## config.mk

```make
export PLATFORM = asap7
export DESIGN_NAME = id_stage
export DESIGN_NICKNAME = d
export VERILOG_FILES = /design/src/rtl/id_stage.sv
export SDC_FILE = /design/constraint.sdc
export NUM_CORES = 2
export LEC_CHECK = 0
export BUFFER_PORTS_ARGS = -buffer_cell BUFx2_ASAP7_75t_R
export CAP_MARGIN = 20
export CORE_ASPECT_RATIO = 0.9
export CORE_MARGIN = 1
export CORE_UTILIZATION = 50
export CORNER = WC
export CTS_BUF_LIST = BUFx4_ASAP7_75t_R
export DETAILED_ROUTE_END_ITERATION = 8
export GPL_ROUTABILITY_DRIVEN = 0
export PLACE_DENSITY = 0.75
export SLEW_MARGIN = 5
export SYNTH_ARGS = -nofsm -noshare
export SYNTH_HDL_FRONTEND = slang
export SYNTH_SLANG_ARGS = --single-unit
```

## constraint.sdc

```tcl
# times in ps, capacitances in fF
create_clock -name clk_i -period 14230 [get_ports clk_i]
set_input_delay 2846 -clock clk_i [delete_from_list [all_inputs] [get_ports clk_i]]
set_output_delay 2846 -clock clk_i [all_outputs]
set_load 2 [all_outputs]
```

## src/rtl/id_stage.sv

```systemverilog
// RV32I instruction-decode stage: register file with write-first bypass,
// immediate/legality decode and the ID/EX pipeline register with flush/stall.
module id_stage #(
    parameter int unsigned XLEN     = 32,
    parameter logic [31:0] NOP_INST = 32'h0000_0013
) (
    input  logic            clk_i,
    input  logic            rst_i,
    input  logic            stall_i,
    input  logic            flush_i,
    input  logic [XLEN-1:0] if_pc_i,
    input  logic [31:0]     if_inst_i,
    input  logic            wb_en_i,
    input  logic [4:0]      wb_rd_i,
    input  logic [XLEN-1:0] wb_data_i,
    output logic [XLEN-1:0] id_pc_o,
    output logic [31:0]     id_inst_o,
    output logic [XLEN-1:0] rs1_data_o,
    output logic [XLEN-1:0] rs2_data_o,
    output logic [XLEN-1:0] imm_o,
    output logic [4:0]      rs1_addr_o,
    output logic [4:0]      rs2_addr_o,
    output logic [4:0]      rd_addr_o,
    output logic            valid_o,
    output logic            illegal_o
);

    typedef enum logic [2:0] {
        IMM_NONE,
        IMM_I,
        IMM_S,
        IMM_B,
        IMM_U,
        IMM_J
    } imm_fmt_e;

    typedef struct packed {
        logic [XLEN-1:0] pc;
        logic [31:0]     inst;
        logic [XLEN-1:0] rs1_data;
        logic [XLEN-1:0] rs2_data;
        logic [XLEN-1:0] imm;
        logic [4:0]      rs1_addr;
        logic [4:0]      rs2_addr;
        logic [4:0]      rd_addr;
        logic            valid;
        logic            illegal;
    } idex_t;

    localparam idex_t IDEX_BUBBLE = '{
        pc:       '0,
        inst:     NOP_INST,
        rs1_data: '0,
        rs2_data: '0,
        imm:      '0,
        rs1_addr: '0,
        rs2_addr: '0,
        rd_addr:  '0,
        valid:    1'b0,
        illegal:  1'b0
    };

    logic [XLEN-1:0] regs_q [32];
    logic [XLEN-1:0] regs_d [32];
    idex_t           idex_q;
    idex_t           idex_d;

    logic [6:0]      opcode;
    logic [4:0]      rs1_addr;
    logic [4:0]      rs2_addr;
    logic [4:0]      rd_addr;
    logic [XLEN-1:0] rs1_val;
    logic [XLEN-1:0] rs2_val;
    logic [XLEN-1:0] imm_val;
    logic            legal;
    imm_fmt_e        imm_fmt;
    logic            wb_hit;

    assign opcode   = if_inst_i[6:0];
    assign rs1_addr = if_inst_i[19:15];
    assign rs2_addr = if_inst_i[24:20];
    assign rd_addr  = if_inst_i[11:7];
    assign wb_hit   = wb_en_i && (wb_rd_i != 5'd0);

    // Register file: x0 is never written, so its entry stays at reset zero.
    always_comb begin
        for (int unsigned i = 0; i < 32; i++) begin
            regs_d[i] = regs_q[i];
        end
        if (wb_hit) begin
            regs_d[wb_rd_i] = wb_data_i;
        end
    end

    always_ff @(posedge clk_i or posedge rst_i) begin
        if (rst_i) begin
            for (int unsigned i = 0; i < 32; i++) begin
                regs_q[i] <= '0;
            end
        end else begin
            for (int unsigned i = 0; i < 32; i++) begin
                regs_q[i] <= regs_d[i];
            end
        end
    end

    // Write-first read: a same-cycle writeback to the source wins over the array.
    always_comb begin
        rs1_val = '0;
        rs2_val = '0;
        if (rs1_addr != 5'd0) begin
            rs1_val = (wb_hit && wb_rd_i == rs1_addr) ? wb_data_i : regs_q[rs1_addr];
        end
        if (rs2_addr != 5'd0) begin
            rs2_val = (wb_hit && wb_rd_i == rs2_addr) ? wb_data_i : regs_q[rs2_addr];
        end
    end

    always_comb begin
        imm_fmt = IMM_NONE;
        legal   = 1'b1;
        case (opcode)
            7'b0000011, 7'b0010011, 7'b1100111, 7'b1110011: imm_fmt = IMM_I;
            7'b0100011:                                     imm_fmt = IMM_S;
            7'b1100011:                                     imm_fmt = IMM_B;
            7'b0110111, 7'b0010111:                         imm_fmt = IMM_U;
            7'b1101111:                                     imm_fmt = IMM_J;
            7'b0110011:                                     imm_fmt = IMM_NONE;
            default:                                        legal   = 1'b0;
        endcase
        if (if_inst_i[1:0] != 2'b11) begin
            legal = 1'b0;
        end
    end

    always_comb begin
        imm_val = '0;
        case (imm_fmt)
            IMM_I: imm_val = {{(XLEN-12){if_inst_i[31]}}, if_inst_i[31:20]};
            IMM_S: imm_val = {{(XLEN-12){if_inst_i[31]}}, if_inst_i[31:25], if_inst_i[11:7]};
            IMM_B: imm_val = {{(XLEN-13){if_inst_i[31]}}, if_inst_i[31], if_inst_i[7],
                              if_inst_i[30:25], if_inst_i[11:8], 1'b0};
            IMM_U: imm_val = {{(XLEN-32){if_inst_i[31]}}, if_inst_i[31:12], 12'b0};
            IMM_J: imm_val = {{(XLEN-21){if_inst_i[31]}}, if_inst_i[31], if_inst_i[19:12],
                              if_inst_i[20], if_inst_i[30:21], 1'b0};
            default: imm_val = '0;
        endcase
    end

    // Flush beats stall; a stalled slot keeps the operands it captured on entry.
    always_comb begin
        idex_d = idex_q;
        if (flush_i) begin
            idex_d = IDEX_BUBBLE;
        end else if (!stall_i) begin
            idex_d.pc       = if_pc_i;
            idex_d.inst     = if_inst_i;
            idex_d.rs1_data = rs1_val;
            idex_d.rs2_data = rs2_val;
            idex_d.imm      = imm_val;
            idex_d.rs1_addr = rs1_addr;
            idex_d.rs2_addr = rs2_addr;
            idex_d.rd_addr  = rd_addr;
            idex_d.valid    = 1'b1;
            idex_d.illegal  = !legal;
        end
    end

    always_ff @(posedge clk_i or posedge rst_i) begin
        if (rst_i) begin
            idex_q <= IDEX_BUBBLE;
        end else begin
            idex_q <= idex_d;
        end
    end

    assign id_pc_o    = idex_q.pc;
    assign id_inst_o  = idex_q.inst;
    assign rs1_data_o = idex_q.rs1_data;
    assign rs2_data_o = idex_q.rs2_data;
    assign imm_o      = idex_q.imm;
    assign rs1_addr_o = idex_q.rs1_addr;
    assign rs2_addr_o = idex_q.rs2_addr;
    assign rd_addr_o  = idex_q.rd_addr;
    assign valid_o    = idex_q.valid;
    assign illegal_o  = idex_q.illegal;

endmodule
```

Word-level counts from Yosys, hierarchy flattened. Index checks and enable logic that the tools add are counted. W data, S select, Z words.

Register bits: 1201. Word-level logic and storage cells: 98.

$lt $le $gt $ge: 4. Equal/unequal tests: 19. Muxes and demuxes: 19. Bitwise operators: 3. Reduce and logical (&&, ||, !) cells: 11.

Operator list (number): $bwmux W1024 (1); $mux W177 (2); $bmux W32 S5 (2); $mux W32 (9); $demux W32 S5 (1); $pmux W32 S5 (1); $eq A7 B7 Y1 const B (4); $eq A7 B6 Y1 const B (3); $ge A6 B6 Y1 const B (3); $not A5 Y6 (3); $pmux W3 S5 (1); $reduce_bool A5 Y1 (3); $eq A7 B5 Y1 const B (2); $eq A5 B5 Y1 (2); $reduce_or A10 Y1 (1); $eq A7 B2 Y1 const B (1); $eq A3 B2 Y1 const B (2); $eq A3 B3 Y1 const B (2); $lt A6 B1 Y1 const B (1); $logic_and A1 B1 Y1 (4); $reduce_or A4 Y1 (1); $eq A3 B1 Y1 const B (1); $mux W1 (2); $ne A2 B1 Y1 const B (1); other kinds (3) (3).

Depth between registers and ports, before layout.
Depth in word-level cells: 8. Depth in mapped cells: 11. Depth with buffers taken out: 6.

Worst setup path after synthesis. Ideal clock, no wire load.

Path type: input -> register. Start: in if_inst_i[15]. End: reg idex_q (netlist bit rs1_data_o[25]). Setup time: 35.6 ps. Arrival time: 3202.5 ps. Required time: 14194.4 ps. Setup slack: 10991.9 ps. Stages on the path: 10. Path buffers: 4. Cells stage by stage: BUFx6f > BUFx12f > BUFx4f > BUFx2 > AND2x2 > AO21x1 > AO22x1 > OR3x1 > OAI21x1 > OA222x2.

Longest elaborated chain between the ends: 8.

Ends and longest elaborated chain: start, declared (line 12) `input logic [31:0] if_inst_i,`; $not A5 Y6 (not written as such) (line 112) `rs1_val = (wb_hit && wb_rd_i == rs1_addr) ? wb_data_i : regs_q[rs1_addr];`; $bmux W32 S5 (line 112); $mux W32 (not written as such) (2 in a row) (line 112); $mux W32 (line 112); $mux W32 (*) (line 111) `if (rs1_addr != 5'd0) begin`; $mux W177 (*) (line 155) `end else if (!stall_i) begin`; $mux W177 (*) (line 153) `if (flush_i) begin`; end signal, assigned (line 173) `idex_q <= idex_d;`; end, declared (line 65) `idex_t idex_q;`.

Mark *: on every way between the ends. The rest lies on a longest branch, timed or not. The select of a mux whose other input is x is not followed. A chain may end at the register's enable or synchronous reset.

==> out/summary.md <==
The share of synthesized area occupied by flip-flops and latches is 42.0%, and the total chip power is 239 uW. The placeable core region came out at 0.00208 mm2. The number of cells on the worst reg-to-reg path came out at 6. The DRC violations left is 0. For the clock latency of the later-clocked register in the worst-skew pair, the log shows 219 ps. The worst-path maximum fanout was 80. The highest-delay cell along the critical path is BUFx2. For the final setup TNS, the log shows 0 ps. Setup repair after global routing left no endpoint under its margin. Averaged over all synthesized cells, the footprint is 0.132 um2.

By instance count, the leading cell after synthesis is NAND2x1. The post-CTS clock slew at the launch and capture registers of the worst setup and hold paths came out at 27 ps. The number of nets at the end of the flow came out at 9,018.

The most critical setup path has its startpoint at rst_i. Entering global routing, the biggest net connects 95 pins. Among all flip-flop cells after synthesis, the most frequent one is DFFASRHQNx1. The launch point of the worst reg-to-reg path is regs_q[23].

The tools report the detailed-routed wire length on M4 as 7.95 mm. Global routing usage summed across all routing layers: 18.1%. The logs give 0 for the final-report hold violation count and 3,252 for the starting DRC count in detailed routing. The repair_antennas step left the layout with diodes totalling 0. STA classifies the critical path endpoint as an asynchronous set/reset pin. For this block, the via count after detailed routing is 87,300. TritonCTS built the clock tree. The first global-routing pass estimated 48.9 mm of wire.

Yosys attributes the largest share of cell area to DFFASRHQNx1 42%, OA21x2 12%, NAND2x1 10%. The biggest cell delay along the critical path was 158 ps. Post-CTS repair changed the size of 0 cells.

The kind of start point of the critical path is a primary input. The final critical path takes up 25.3% of the cycle. Dividing the detail-routed via count by the number of cells gives 9.23.

With fillers left out, the area of the finished cells amounts to 0.00111 mm2. After detailed routing, the average wire length per cell comes to 3.77 um. Clock tree synthesis found a total of 1,154 sinks. The commonest cells after synthesis are 1,247 x NAND2x1, 1,180 x OA21x2, 1,154 x DFFASRHQNx1. The logs give 10,630 ps for the setup slack of the critical path after layout and 17.8 ps for the final worst clock skew. Summed over all cells, the static leakage comes to 10,300 nW.

The worst hold margin was 82.7 ps; the TritonCTS buffer count was 202. The register-to-register setup slack is 13,785 ps. At the worst endpoint, the arrival time is 3830 ps. The post-detailed-placement half-perimeter wirelength was 20.9 mm. Measured along the x axis, the die boundary spans 50.1 um.

Setup violations remaining at the end of the flow were counted as 0. In this run the critical register-to-register path is captured at rs2_data_o[23]. Routed wire length on M3: 16.4 mm. Compared with the post-synthesis result, the final layout area differs by 6.88%. 283 I/O pins were placed. Once the floorplan was initialized, standard cells occupied 50.1% of the core. Area after detailed placement: 0.00108 mm2. The worst setup path is of the primary input to asynchronous set/reset pin kind. The worst setup path endpoint is regs_q[804]. The worst slack after detailed placement came out at 10,483 ps. The floorplan step set the die height to 45.3 um. The fraction of layout cells with a size suffix above 1 works out to 34.0%. The H-tree generated during clock tree synthesis spans 4 levels.

The share of the synthesized area in the top cell type was 42.0%; the number of buffers on the longest clock path was 3. The detailed-route wire length is 35.6 mm. The M2 wire length is 9.33 mm, and the post-synthesis cell type count is 40. For the post-CTS setup repair buffer count, the log shows 0. Clock root buffer master: BUFx4. After floorplanning, the core was divided into 160 placement rows. The cell area after synthesis was 0.00104 mm2. The synthesized design spends more area on one cell type than any other, namely DFFASRHQNx1.

The gate family responsible for the most delay along the worst path is buffers and inverters. The final-report max-slew violation count was 0; the number of buffer cells added on primary ports was 282. The remaining global-route overflow was 0.

The cell count after synthesis came out at 7,905. The peak clock frequency supported by timing was 278 MHz; the number of cells on the critical path was 7. Once layout is complete, the utilization of the core stands at 53.6%. In this run, synthesis produced a sequential element count of 1,154. Counting stages on the worst path, the most repeated cell is BUFx5.

Across the run, the number of max-cap violations was 0. After synthesis, the share of flip-flops with an asynchronous set or reset is 100%. The minimum clock period was 3601 ps; the number of buffers inserted for hold repair after clock tree synthesis was 0. The floorplan step defined a die boundary enclosing 0.00227 mm2. For the pin with the worst max-slew slack, the measured transition is 318 ps. The final instance count without filler cells was 9,451. The count of nets left with antenna violations once routing finished came out at 0.

The pre-antenna-repair detailed-routing pass consisted of 5 iterations. Relative slew slack: 0.661%. The signal on the critical path passes through BUFx2, INVx4, BUFx5, BUFx5, BUFx6f, BUFx5, BUFx2.

For the number of global-route vias before repair, the log shows 71,900. Together, buffers and inverters on the worst path number 7. The min-delay analysis places its worst path in the category flop to flop. The flow ran to the end, and the final reports show no timing, DRC or antenna violations. The worst voltage drop across the vdd grid is 78.5 uV.

The worst path required time is 14,459 ps, and the power per unit of standard cell area is 215 mW/mm2. The number of synthesis warnings was 1; the count of placed standard cells including taps was 9,109.
flip-flops by register name, summed over array words and instances, names as in the netlist:
name	flops
regs_q	992
id_inst_o	32
id_pc_o	32
imm_o	32
rs1_data_o	32
rs2_data_o	32
illegal_o	1
valid_o	1
cells by family after synthesis:
group           Yosys count  synth area share [%]
simple gates           2021                  17.2
buf+inv                1603                  9.27
flops                  1154                  42.0
xor+xnor                 10                 0.154
other cells               1               0.00420
compound gates         3116                  31.4
layout make-up:
cell class              count  area, um2
inverters                 795       35.2
well taps                 401       11.7
flip-flops and latches   1154        437
multi-input cells        5147        507
clock buffers             296       30.2
tie cells                1154       50.5
fillers                 10400        964
clock inverters            46       2.87
repair buffers            458       37.7
power breakdown:
group	internal, mW	total [mW]	leakage [nW]	switching (mW)
Sequential	0.0857	0.101	2970	0.0120
Clock	0.0296	0.0593	526	0.0292
Combinational	0.0394	0.0795	6810	0.0333
worst register-to-register path: cells and delay by family (launching register included):
kind            cells  stage delay (ps)
simple gates        2               99
compound gates      4              222
flops               1              106
worst min path at each step:
| stage | start | to | slack, ps | cells past startpoint |
|---|---|---|---|---|
| 5_1_grt | illegal_o | illegal_o | 85 | 1 |
| 3_3_place_gp | illegal_o | illegal_o | 83 | 1 |
| 4_1_cts | illegal_o | illegal_o | 83 | 1 |
| 3_5_place_dp | illegal_o | illegal_o | 83 | 1 |
| 2_1_floorplan | illegal_o | illegal_o | 79 | 1 |
| 6_report | illegal_o | illegal_o | 83 | 1 |
layout by cell type (no fill, tap or decap), types with 6 or more instances in the layout:
cell type    instances
INVx3               11
BUFx2              343
OR5x1               28
INVx1              783
AO31x2               7
XNOR2x2             10
OA21x2            1180
BUFx6f              14
AO222x2             21
AND4x1              11
OA222x2              6
OR3x1               97
TIEHIx1           1154
OAI21x1             32
INVx2               41
AND2x2             343
AO221x1             99
OR4x1               64
BUFx4              298
AND3x1              47
AOI22x1             58
BUFx5               57
AO21x1             959
NAND2x1           1247
OA211x2            642
AO32x1              69
DFFASRHQNx1       1154
AO22x1              16
NOR2x1             134
BUFx3               40
OR2x2               46
AOI21x1             12
routing by layer:
layer  share of wire, %  vias to the layer above  track usage [%]
M1                    -                    27800                -
M2                   26                    47300             39.6
M3                   46                    10700             35.2
M4                   22                     1409             9.17
M5                  5.1                      110             5.74
M6                 0.24                       18            0.130
M7                 0.10                        -           0.0898
(Power assumes the default switching activity.)
